File: config.mk
export PLATFORM = ihp-sg13g2
export DESIGN_NAME = ternary_sum_arbiter
export DESIGN_NICKNAME = d
export VERILOG_FILES = /design/src/rtl/ternary_sum_arb_pkg.sv /design/src/rtl/fivebit_8way_ternary.sv /design/src/rtl/ternary_sum_arb_rr.sv /design/src/rtl/ternary_sum_arbiter.sv
export SDC_FILE = /design/constraint.sdc
export NUM_CORES = 1
export LEC_CHECK = 0
export BUFFER_PORTS_ARGS = -buffer_cell sg13g2_buf_4
export CORE_ASPECT_RATIO = 1.1
export CORE_UTILIZATION = 55
export CTS_CLUSTER_SIZE = 6
export DETAILED_ROUTE_END_ITERATION = 6
export GPL_TIMING_DRIVEN = 0
export HOLD_SLACK_MARGIN = 0.12
export PLACE_DENSITY = 0.84
export SETUP_SLACK_MARGIN = 0.02
export SYNTH_ARGS = -nofsm -noshare
export SYNTH_HDL_FRONTEND = slang
export SYNTH_SLANG_ARGS = --single-unit
File: constraint.sdc
create_clock -name clk_i -period 2.9 [get_ports clk_i]
set_input_delay 0.58 -clock clk_i [delete_from_list [all_inputs] [get_ports clk_i]]
set_output_delay 0.58 -clock clk_i [all_outputs]
set_load 0.05 [all_outputs]
File: src/rtl/ternary_sum_arb_pkg.sv
// +----------------------------------------------------------------------+
// | ternary_sum_arb_pkg                                                   |
// | Shared widths, operand/result types and helpers for the sum arbiter. |
// | Revision: 1.0                                                         |
// +----------------------------------------------------------------------+
`default_nettype none

package ternary_sum_arb_pkg;
  localparam int OPERAND_W    = 5;
  localparam int NUM_OPERANDS = 8;
  localparam int DATA_W       = OPERAND_W * NUM_OPERANDS;

  typedef logic [NUM_OPERANDS-1:0][OPERAND_W-1:0] sum_operands_t;
  typedef logic [7:0] sum_result_t;

  function automatic int id_width(input int nreq);
    return (nreq <= 2) ? 1 : $clog2(nreq);
  endfunction
endpackage

`default_nettype wire

File: src/rtl/fivebit_8way_ternary.sv
// +----------------------------------------------------------------------+
// | fivebit_8way_ternary                                                  |
// | Two-stage unsigned sum of eight 5-bit operands plus a constant, mod  |
// | 256. Data registers are intentionally not reset.                     |
// | Revision: 1.0                                                         |
// +----------------------------------------------------------------------+
`default_nettype none

module fivebit_8way_ternary
  import ternary_sum_arb_pkg::*;
(
  input  logic                 clk_i,
  input  sum_operands_t        operands_i,
  input  logic [OPERAND_W-1:0] const_i,
  output sum_result_t          sum_o
);
  // Each three-input group peaks at 93, so 7 bits hold it exactly.
  logic [6:0]  r_grp0;
  logic [6:0]  r_grp1;
  logic [6:0]  r_grp2;
  sum_result_t r_sum;

  always_ff @(posedge clk_i) begin
    r_grp0 <= 7'(operands_i[0]) + 7'(operands_i[1]) + 7'(operands_i[2]);
    r_grp1 <= 7'(operands_i[3]) + 7'(operands_i[4]) + 7'(operands_i[5]);
    r_grp2 <= 7'(operands_i[6]) + 7'(operands_i[7]) + 7'(const_i);
    r_sum  <= 8'(r_grp0) + 8'(r_grp1) + 8'(r_grp2);
  end

  assign sum_o = r_sum;
endmodule

`default_nettype wire

File: src/rtl/ternary_sum_arb_rr.sv
// +----------------------------------------------------------------------+
// | ternary_sum_arb_rr                                                    |
// | Round-robin search from a registered pointer; one-hot grant + index. |
// | Revision: 1.0                                                         |
// +----------------------------------------------------------------------+
`default_nettype none

module ternary_sum_arb_rr #(
  parameter int NREQ = 4,
  parameter int IDW  = 2
) (
  input  logic            clk_i,
  input  logic            rst_i,
  input  logic [NREQ-1:0] valid_i,
  input  logic            en_i,
  output logic [NREQ-1:0] grant_o,
  output logic [IDW-1:0]  idx_o
);
  logic [IDW-1:0] r_ptr;
  logic           w_found;

  always_comb begin
    grant_o = '0;
    idx_o   = '0;
    w_found = 1'b0;
    for (int i = 0; i < NREQ; i++) begin
      int j;
      j = int'(r_ptr) + i;
      if (j >= NREQ) j = j - NREQ;
      if (!w_found && valid_i[j]) begin
        w_found = 1'b1;
        idx_o   = IDW'(j);
      end
    end
    if (en_i && w_found) grant_o[idx_o] = 1'b1;
  end

  always_ff @(posedge clk_i or posedge rst_i) begin
    if (rst_i) begin
      r_ptr <= '0;
    end else if (|grant_o) begin
      r_ptr <= (int'(idx_o) == NREQ - 1) ? '0 : idx_o + IDW'(1);
    end
  end
endmodule

`default_nettype wire

File: src/rtl/ternary_sum_arbiter.sv
// +----------------------------------------------------------------------+
// | ternary_sum_arbiter                                                   |
// | Round-robin sharing of one pipelined 8-way sum with a credit-guarded |
// | result FIFO. Optional stall counter: TERNARY_SUM_ARB_STATS_EN.       |
// | Revision: 1.0                                                         |
// +----------------------------------------------------------------------+
`default_nettype none

module ternary_sum_arbiter
  import ternary_sum_arb_pkg::*;
#(
  parameter int                   NREQ         = 4,
  parameter int                   ADD_LATENCY  = 2,
  parameter int                   RES_DEPTH    = 4,
  parameter logic [OPERAND_W-1:0] ADD_CONSTANT = 5'h0
) (
  input  logic                        clk_i,
  input  logic                        rst_i,
  input  logic [NREQ-1:0]             req_valid_i,
  input  logic [NREQ*DATA_W-1:0]      req_data_i,
  output logic [NREQ-1:0]             req_ready_o,
  output logic                        res_valid_o,
  input  logic                        res_ready_i,
  output logic [id_width(NREQ)-1:0]   res_id_o,
  output sum_result_t                 res_sum_o,
  output logic [15:0]                 stat_stall_o
);
  localparam int IDW  = id_width(NREQ);
  localparam int PTRW = (RES_DEPTH > 1) ? $clog2(RES_DEPTH) : 1;
  localparam int CNTW = $clog2(RES_DEPTH + ADD_LATENCY + 1) + 1;

  logic [NREQ-1:0]                 w_grant;
  logic [IDW-1:0]                  w_gidx;
  logic                            w_credit_ok;
  sum_operands_t                   w_ops;
  sum_result_t                     w_add_sum;
  logic [CNTW-1:0]                 w_inflight;
  logic [CNTW-1:0]                 w_used;
  logic                            w_push;
  logic                            w_pop;

  logic [ADD_LATENCY-1:0]          r_tag_vld;
  logic [ADD_LATENCY-1:0][IDW-1:0] r_tag_id;
  sum_result_t                     r_mem_sum [RES_DEPTH];
  logic [IDW-1:0]                  r_mem_id  [RES_DEPTH];
  logic [PTRW-1:0]                 r_wr_ptr;
  logic [PTRW-1:0]                 r_rd_ptr;
  logic [CNTW-1:0]                 r_count;

  function automatic logic [PTRW-1:0] ptr_inc(input logic [PTRW-1:0] p);
    return (int'(p) == RES_DEPTH - 1) ? '0 : p + PTRW'(1);
  endfunction

  // Every in-flight tag already owns a FIFO slot, so the pipe can never overflow it.
  always_comb begin
    w_inflight = '0;
    for (int i = 0; i < ADD_LATENCY; i++) w_inflight = w_inflight + CNTW'(r_tag_vld[i]);
  end
  assign w_used      = w_inflight + r_count;
  assign w_credit_ok = (w_used < CNTW'(RES_DEPTH));

  ternary_sum_arb_rr #(.NREQ(NREQ), .IDW(IDW)) u_rr (
    .clk_i   (clk_i),
    .rst_i   (rst_i),
    .valid_i (req_valid_i),
    .en_i    (w_credit_ok & ~rst_i),
    .grant_o (w_grant),
    .idx_o   (w_gidx)
  );
  assign req_ready_o = w_grant;

  always_comb begin
    w_ops = '0;
    for (int i = 0; i < NREQ; i++) begin
      if (w_grant[i]) w_ops = w_ops | req_data_i[i*DATA_W +: DATA_W];
    end
  end

  fivebit_8way_ternary u_add (
    .clk_i      (clk_i),
    .operands_i (w_ops),
    .const_i    (ADD_CONSTANT),
    .sum_o      (w_add_sum)
  );

  always_ff @(posedge clk_i or posedge rst_i) begin
    if (rst_i) begin
      r_tag_vld <= '0;
      r_tag_id  <= '0;
    end else begin
      r_tag_vld[0] <= |w_grant;
      r_tag_id[0]  <= w_gidx;
      for (int i = 1; i < ADD_LATENCY; i++) begin
        r_tag_vld[i] <= r_tag_vld[i-1];
        r_tag_id[i]  <= r_tag_id[i-1];
      end
    end
  end

  assign w_push      = r_tag_vld[ADD_LATENCY-1];
  assign res_valid_o = (r_count != '0);
  assign w_pop       = res_valid_o & res_ready_i;

  always_ff @(posedge clk_i) begin
    if (w_push) begin
      r_mem_sum[r_wr_ptr] <= w_add_sum;
      r_mem_id[r_wr_ptr]  <= r_tag_id[ADD_LATENCY-1];
    end
  end

  always_ff @(posedge clk_i or posedge rst_i) begin
    if (rst_i) begin
      r_wr_ptr <= '0;
      r_rd_ptr <= '0;
      r_count  <= '0;
    end else begin
      if (w_push) r_wr_ptr <= ptr_inc(r_wr_ptr);
      if (w_pop)  r_rd_ptr <= ptr_inc(r_rd_ptr);
      if (w_push && !w_pop)      r_count <= r_count + CNTW'(1);
      else if (!w_push && w_pop) r_count <= r_count - CNTW'(1);
    end
  end

  // Storage is unreset; gating keeps the head outputs at zero while empty.
  assign res_sum_o = res_valid_o ? r_mem_sum[r_rd_ptr] : '0;
  assign res_id_o  = res_valid_o ? r_mem_id[r_rd_ptr]  : '0;

  a_no_overflow: assert property (@(posedge clk_i) disable iff (rst_i)
    !(w_push && !w_pop && (r_count == CNTW'(RES_DEPTH))));

`ifdef TERNARY_SUM_ARB_STATS_EN
  logic [15:0] r_stall_cnt;
  always_ff @(posedge clk_i or posedge rst_i) begin
    if (rst_i) begin
      r_stall_cnt <= '0;
    end else if ((|req_valid_i) && !w_credit_ok && (r_stall_cnt != 16'hFFFF)) begin
      r_stall_cnt <= r_stall_cnt + 16'd1;
    end
  end
  assign stat_stall_o = r_stall_cnt;
`else
  assign stat_stall_o = '0;
`endif
endmodule

`default_nettype wire

File: ihp-sg13g2_excerpts/config.mk
# From ihp-sg13g2/config.mk (excerpt)
# A value set with ?= is a default, which the design's own settings replace.
export DONT_USE_CELLS += \
sg13g2_lgcp_1 \
sg13g2_sighold \
sg13g2_slgcp_1 \
sg13g2_dfrbp_2
export IO_PLACER_V ?= Metal2
export IO_PLACER_H ?= Metal3
export CORE_MARGIN ?= 17.5
export PLACE_DENSITY ?= 0.65
export MIN_ROUTING_LAYER    ?= Metal2
export MAX_ROUTING_LAYER    ?= Metal5
File: ihp-sg13g2_excerpts/tech.lef
# From ihp-sg13g2/lef/sg13g2_tech.lef (excerpt)
LAYER Metal1
  TYPE ROUTING ;
  DIRECTION HORIZONTAL ;
  PITCH 0.42 ;
  WIDTH 0.16 ;
END Metal1
LAYER Metal2
  TYPE ROUTING ;
  DIRECTION VERTICAL ;
  PITCH 0.48 ;
  WIDTH 0.20 ;
END Metal2
LAYER Metal3
  TYPE ROUTING ;
  DIRECTION HORIZONTAL ;
  PITCH 0.42 ;
  WIDTH 0.20 ;
END Metal3
LAYER Metal4
  TYPE ROUTING ;
  DIRECTION VERTICAL ;
  PITCH 0.48 ;
  WIDTH 0.20 ;
END Metal4
LAYER Metal5
  TYPE ROUTING ;
  DIRECTION HORIZONTAL ;
  PITCH 0.42 ;
  WIDTH 0.20 ;
END Metal5
# From ihp-sg13g2/lef/sg13g2_stdcell.lef (excerpt)
SITE CoreSite
  CLASS CORE ;
  SIZE 0.48 BY 3.78 ;
END CoreSite
File: ihp-sg13g2_excerpts/setRC.tcl
# From ihp-sg13g2/setRC.tcl (excerpt)
# kohm/um and pF/um, for estimates until the routed wires are extracted.
set_layer_rc -layer Metal2 -resistance 2.53519E-03 -capacitance 1.69121E-04
set_layer_rc -layer Metal3 -resistance 1.54329E-03 -capacitance 1.82832E-04
set_layer_rc -layer Metal4 -resistance 6.31424E-04 -capacitance 1.66454E-04
set_layer_rc -layer Metal5 -resistance 6.84051E-04 -capacitance 8.57431E-05
set_wire_rc -signal -resistance 2.07259E-03 -capacitance 1.73072E-04
set_wire_rc -clock -resistance 2.48603E-03 -capacitance 1.44812E-04
File: ihp-sg13g2_excerpts/cells.lib
/* Parts of the Liberty data used for synthesis and timing (excerpt, values as in the source). It
   holds, for a selection of cell families, the type with the most instances after synthesis. It
   also covers part of the worst setup path after layout. Delay tables are given for some arcs of
   that path, cut to the rows and columns near its slews and loads. Of an arc's conditions, only
   those that set its delay on the path are kept. Other cells, attributes and tables are omitted. */
/* ihp-sg13g2/lib/sg13g2_stdcell_typ_1p20V_25C.lib */
library (sg13g2_stdcell_typ_1p20V_25C) {
  delay_model : table_lookup;
  capacitive_load_unit (1,pf);
  leakage_power_unit : "1pW";
  time_unit : "1ns";
  voltage_unit : "1V";
  nom_temperature : 25;
  nom_voltage : 1.2;
  operating_conditions (sg13g2_stdcell_typ_1p20V_25C) {
    process : 1;
    temperature : 25;
    voltage : 1.2;
  }
  lu_table_template (TIMING_DELAY_7x7ds1) {
    variable_1 : input_net_transition;
    variable_2 : total_output_net_capacitance;
  }
  cell (sg13g2_a221oi_1) {
    area : 14.5152;
    pin (Y) {
      direction : "output";
      function : "!((A1*A2)+(B1*B2)+C1)";
      timing () {
        related_pin : "A2";
        timing_sense : negative_unate;
        timing_type : combinational;
        when : "(A1 * B1 * !B2 * !C1)";
        cell_rise (TIMING_DELAY_7x7ds1) {
          index_1 ("0.0186, 0.0966");
          index_2 ("0.001, 0.0234");
          values ( \
            "0.118621, 0.318279", \
            "0.148888, 0.349803" \
          );
        }
      }
    }
    pin (A1) {
      direction : "input";
      capacitance : 0.00296655;
    }
    pin (A2) {
      direction : "input";
      capacitance : 0.00300247;
    }
    pin (B1) {
      direction : "input";
      capacitance : 0.00292453;
    }
    pin (B2) {
      direction : "input";
      capacitance : 0.00302059;
    }
    pin (C1) {
      direction : "input";
      capacitance : 0.0028559;
    }
  }
  cell (sg13g2_buf_4) {
    area : 14.5152;
    pin (X) {
      direction : "output";
      function : "A";
      timing () {
        related_pin : "A";
        timing_sense : positive_unate;
        timing_type : combinational;
        cell_fall (TIMING_DELAY_7x7ds1) {
          index_1 ("0.0186, 0.0966");
          index_2 ("0.001, 0.0936");
          values ( \
            "0.0624446, 0.126646", \
            "0.0998451, 0.165055" \
          );
        }
      }
    }
    pin (A) {
      direction : "input";
      capacitance : 0.00370215;
    }
  }
  cell (sg13g2_dfrbpq_1) {
    area : 48.9888;
    cell_leakage_power : 510.516;
    pin (Q) {
      direction : "output";
      function : "IQ";
    }
    pin (CLK) {
      direction : "input";
      capacitance : 0.00276968;
    }
    pin (D) {
      direction : "input";
      capacitance : 0.00141962;
    }
    pin (RESET_B) {
      direction : "input";
      capacitance : 0.00508666;
    }
    ff (IQ,IQN) {
      clear : "RESET_B'";
      clocked_on : "CLK";
      next_state : "D";
    }
  }
  cell (sg13g2_mux2_1) {
    area : 18.144;
    cell_leakage_power : 246.339;
    pin (X) {
      direction : "output";
      function : "(!S*A0)+(S*A1)";
    }
    pin (A0) {
      direction : "input";
      capacitance : 0.00278055;
    }
    pin (A1) {
      direction : "input";
      capacitance : 0.00288461;
    }
    pin (S) {
      direction : "input";
      capacitance : 0.00505031;
    }
  }
  cell (sg13g2_mux4_1) {
    area : 38.1024;
    pin (X) {
      direction : "output";
      function : "(A0*(!S0*!S1))+(A1*(S0*!S1))+(A2*(!S0*S1))+(A3*(S0*S1))";
      timing () {
        related_pin : "S0";
        timing_sense : positive_unate;
        timing_type : combinational;
        when : "(!A2 * A3 * S1)";
        cell_rise (TIMING_DELAY_7x7ds1) {
          index_1 ("0.0186, 0.0966");
          index_2 ("0.0234, 0.039");
          values ( \
            "0.201212, 0.245938", \
            "0.239544, 0.284612" \
          );
        }
      }
    }
    pin (A0) {
      direction : "input";
      capacitance : 0.0027824;
    }
    pin (A1) {
      direction : "input";
      capacitance : 0.00275974;
    }
    pin (A2) {
      direction : "input";
      capacitance : 0.00278105;
    }
    pin (A3) {
      direction : "input";
      capacitance : 0.00284281;
    }
    pin (S0) {
      direction : "input";
      capacitance : 0.00824878;
    }
    pin (S1) {
      direction : "input";
      capacitance : 0.00501805;
    }
  }
  cell (sg13g2_nand2_2) {
    area : 10.8864;
    pin (Y) {
      direction : "output";
      function : "!(A*B)";
      timing () {
        related_pin : "A";
        timing_sense : negative_unate;
        timing_type : combinational;
        cell_fall (TIMING_DELAY_7x7ds1) {
          index_1 ("0.0186, 0.0966");
          index_2 ("0.001, 0.0468");
          values ( \
            "0.027759, 0.128487", \
            "0.0486642, 0.169885" \
          );
        }
      }
    }
    pin (A) {
      direction : "input";
      capacitance : 0.00559162;
    }
    pin (B) {
      direction : "input";
      capacitance : 0.00571313;
    }
  }
  cell (sg13g2_o21ai_1) {
    area : 9.072;
    cell_leakage_power : 126.64;
    pin (Y) {
      direction : "output";
      function : "!((A1+A2)*B1)";
      timing () {
        related_pin : "A1";
        timing_sense : negative_unate;
        timing_type : combinational;
        cell_rise (TIMING_DELAY_7x7ds1) {
          index_1 ("0.0966, 0.174");
          index_2 ("0.001, 0.0234, 0.039");
          values ( \
            "0.0953483, 0.256032, 0.363672", \
            "0.113884, 0.283765, 0.391799" \
          );
        }
      }
    }
    pin (A1) {
      direction : "input";
      capacitance : 0.00337155;
    }
    pin (A2) {
      direction : "input";
      capacitance : 0.0033406;
    }
    pin (B1) {
      direction : "input";
      capacitance : 0.00320963;
    }
  }
}
# == The excerpt's cells in the synthesized netlist ==
# synth_cells_by_type
cell_type,count,total_area_um2
dfrbpq_1,84,4115.1
mux2_1,58,1052.4
o21ai_1,56,508.0
a221oi_1,19,275.8
mux4_1,13,495.3
buf_4,6,87.1
nand2_2,1,10.9
types not in the excerpt (32),506,5051.4
total,743,11595.9

# == Worst setup path after layout, arc by arc ==
# Loads are pin plus wire capacitance. Wire resistance can move a delay away from a plain table lookup.
# layout_path_start
kind,input to register
input_arrival_ns,0.5800
# layout_path_arcs
cell_type,pins,edge_in_out,wire_delay_in_ns,in_slew_ns,fanout,load_cap_pF,arc_delay_ns
buf_4,A -> X,fall -> fall,0.0000,0.0001,6,0.0275,0.0717
nor2b_2,B_N -> Y,fall -> fall,0.0004,0.0340,5,0.0250,0.1086
a221oi_1,B2 -> Y,fall -> rise,0.0002,0.0545,1,0.0053,0.1589
buf_4,A -> X,rise -> rise,0.0001,0.1336,2,0.0096,0.1339
buf_4,A -> X,rise -> rise,0.0001,0.0324,8,0.0375,0.1079
nand2_2,A -> Y,rise -> fall,0.0004,0.0526,2,0.0308,0.1078
inv_8,A -> Y,fall -> rise,0.0006,0.1052,2,0.0193,0.0406
buf_8,A -> X,rise -> rise,0.0002,0.0318,8,0.0619,0.0857
mux4_1,S0 -> X,rise -> rise,0.0014,0.0429,6,0.0249,0.2172
nand3_1,C -> Y,rise -> fall,0.0004,0.1159,4,0.0150,0.1767
o21ai_1,A1 -> Y,fall -> rise,0.0001,0.1584,2,0.0121,0.1934
a221oi_1,B1 -> Y,rise -> fall,0.0002,0.1647,1,0.0088,0.1366
a21oi_2,B1 -> Y,fall -> rise,0.0002,0.1080,3,0.0296,0.1609
xor2_1,B -> X,rise -> rise,0.0010,0.1513,3,0.0133,0.1930
a21oi_1,B1 -> Y,rise -> fall,0.0002,0.1432,1,0.0043,0.0644
a221oi_1,A2 -> Y,fall -> rise,0.0000,0.0531,2,0.0089,0.2023
nor2b_1,B_N -> Y,rise -> rise,0.0001,0.1744,1,0.0035,0.1418
# layout_capture
arrival_ns,2.8870
required_ns,3.0702
setup_slack_ns,0.1831

==> run summary <==
Worst-path maximum fanout - 8
Synth warnings - 1
WS Path Type - in2reg
Final RePlAce weighted congestion - 0.614
# diodes - 0
Initial Util - 57.1%
Skew-Pair Late Insertion Delay - 0.30 ns
Total track usage - 11.5%
Syn avg cell area - 15.6 um^2
Final Skew - 0.00372 ns
Pleak - 398 nW
Setup crit start - req_valid_i[0]
Max_cap viols - 0
CTS clk-pin slew, worst paths - 0.03 ns
Synth cell types - 39
Hold Path Class - reg2reg
Post-DP HPWL - 23.0 mm
Cells after Synth - 743
Hold Fails Final Rpt - 0
Vias in the first global route - 6290
Die H - 187 um
PD cells - 435 nW/um^2
RSZ-0062 raised after global routing - no
Slew headroom - 84.0%
# DRC - 0
Area of the multi-input gates - 6640 um^2
Hold path startpoint - r_tag_id[0]
Area delta synth->final - 39.0%
Synthesis-stage register bit count - 84
Tapcells - 0
Yosys top cell area share - 35.5%
Final ANT Viol Nets - 0
Rows - 39
Mapped cell area - 11600 um^2
Routed wire length - 28.2 mm
Least-Margin Pin Slew - 0.401 ns
Post-cts hold buffer count - 0
Ys flop type - dfrbpq_1
I/O pins - 198
DR vias/cell - 5.82
Fillers - 853
CORE AREA - 20300 um^2
CTS tree - built
Seq/Total Area, Yosys - 35.5%
Slew Limit Fails - 0
Startpoint types - input port
FF+latch area - 4120 um^2
Drt wl/cell - 26.0 um
Max Buffers Root-to-Sink - 2
Final core occ - 79.4%
Maximum ir drop on the vdd rail - 4.13 mV
CTS buffer count - 17
Final worst-path cycle share - 93.7%
Overall power - 0.00701 W
Final setup viols - 0
R2r setup slk - 0.22 ns
Initial DRT Pass Iterations - 5
Max H-tree Level - 4
Initial antenna violation count - 0
Failing checks - max-fanout violations
Most common cell after layout, fill and taps aside - buf_4
Vias - 6330
Clock Sink Count - 84
Clock root buffer - buf_8
Die X - 173 um
Synth top area cells - dfrbpq_1 35%, mux2_1 9.1%, xnor2_1 6.5%, o21ai_1 4.4%, a22oi_1 4.3%
Largest net degree at the start of global routing - 17
Post-Place Worst Slack - -0.639 ns
Share of cells above drive strength 1 - 24.0%
Port buffer count - 178
Critical Path RT - 3.07 ns
Die ar. - 32500 um^2
Min cycle time layout - 2.72 ns
Initial drt markers - 376
Final net count - 1244
Fin worst setup slack - 0.183 ns
Yosys top cell by area - dfrbpq_1
FMAX - 0.368 GHz
First-pass GRT wire length - 42.6 mm
WP data arrival - 2.89 ns
Outcome - finished, violations left
Commonest non-fill, non-tap cells in the layout - 188 x buf_4, 85 x buf_1, 83 x dfrbpq_1
Worst Setup End Kind - flip-flop
Gr ovfl total - 0
Max-fanout violation count - 1
RR Startpoint - u_rr.r_ptr[1]
==> layout make-up <==
cell class	count	area share, %
sequential	84	25.5
tie	84	3.78
multi-input combinational	558	41.2
buffer	73	4.28
clock inverter	12	0.405
clock buffer	17	4.65
timing repair buffer	233	19.1
inverter	26	1.05
==> cell usage after synthesis (3+ instances only) <==
cell type	n
a21o_1	14
a21oi_1	36
a221oi_1	19
a22oi_1	46
and2_1	24
and3_1	10
and4_1	6
buf_1	43
buf_2	19
buf_4	6
buf_8	5
dfrbpq_1	84
inv_1	21
mux2_1	58
mux4_1	13
nand2_1	53
nand2b_1	8
nand3_1	32
nand3b_1	3
nand4_1	9
nor2_1	32
nor2_2	3
nor2b_1	24
nor3_1	13
nor4_1	6
o21ai_1	56
or2_1	12
or4_1	6
xnor2_1	52
xor2_1	16
==> timing repair <==
| action | in CTS | in global routing |
|---|---|---|
| pin swaps | 6 | 19 |
| setup buffers | 8 | 14 |
| gates resized for setup | 8 | 22 |
| endpoints found under the setup margin | 13 | 13 |
==> power breakdown <==
part           total [W]  switching [W]  internal [W]
Clock            0.00120       0.000362      0.000837
Sequential       0.00249       0.000202       0.00229
Combinational    0.00332        0.00167       0.00164
==> per-layer routing <==
metal	routed length, um	GRT usage [%]	vias up
Metal2	15000	29.3	2827
Metal3	12200	17.7	190
Metal4	1030	0.233	0
Metal5	0	0	-
Metal1	-	-	3313
==> critical path, stage by stage <==
cell,delay [ns]
buf_4,0.07
nor2b_2,0.11
a221oi_1,0.16
buf_4,0.13
buf_4,0.11
nand2_2,0.11
inv_8,0.04
buf_8,0.09
mux4_1,0.22
nand3_1,0.18
o21ai_1,0.19
a221oi_1,0.14
a21oi_2,0.16
xor2_1,0.19
a21oi_1,0.06
a221oi_1,0.20
nor2b_1,0.14
==> per-stage QoR <==
| stage | std cells | area, um^2 | hold slack [ns] | setup TNS (ns) |
|---|---|---|---|---|
| 6_report | 1087 | 16100 | 0.192 | 0 |
| 5_1_grt | 1087 | 16100 | 0.201 | 0 |
| 2_1_floorplan | 825 | 12200 | 0.184 | 0 |
| 4_1_cts | 1073 | 15900 | 0.193 | 0 |
| 3_5_place_dp | 1036 | 15000 | 0.184 | -6.30 |
| 3_3_place_gp | 1003 | 14800 | 0.184 | -0.172 |
==> cell families (layout without fill, tap and decap cells) <==
family | after synthesis | count (layout) | share of synthesized area [%]
multiplexers | 71 | 71 | 13.3
flip-flops | 84 | 84 | 35.5
AO/OA/AOI/OAI | 173 | 173 | 15.7
other | 2 | 84 | 0.125
buffers and inverters | 99 | 361 | 7.40
XOR/XNOR | 68 | 68 | 8.51
AND/OR/NAND/NOR | 246 | 246 | 19.5
==> flip-flops by register name, indices dropped and copies added, names as in the netlist, 4 cells and up <==
name / flops
r_count: 4
r_mem_id: 8
r_mem_sum: 32
r_tag_id: 4
u_add.r_grp0: 7
u_add.r_grp1: 7
u_add.r_grp2: 6
u_add.sum_o: 8
==> path summary, 6_finish.rpt <==
path / endpoint / cells after the start
hold reg to reg: r_tag_id[2] / 0
setup / recovery: u_add.r_grp0[6] / 17
min in group asynchronous: u_rr.r_ptr[1] / 4
hold / removal: r_tag_id[2] / 0
setup reg to reg: u_add.r_grp0[6] / 18
max in group asynchronous: r_tag_id[2] / 4
No activity file was read; power rests on OpenSTA's default activity.
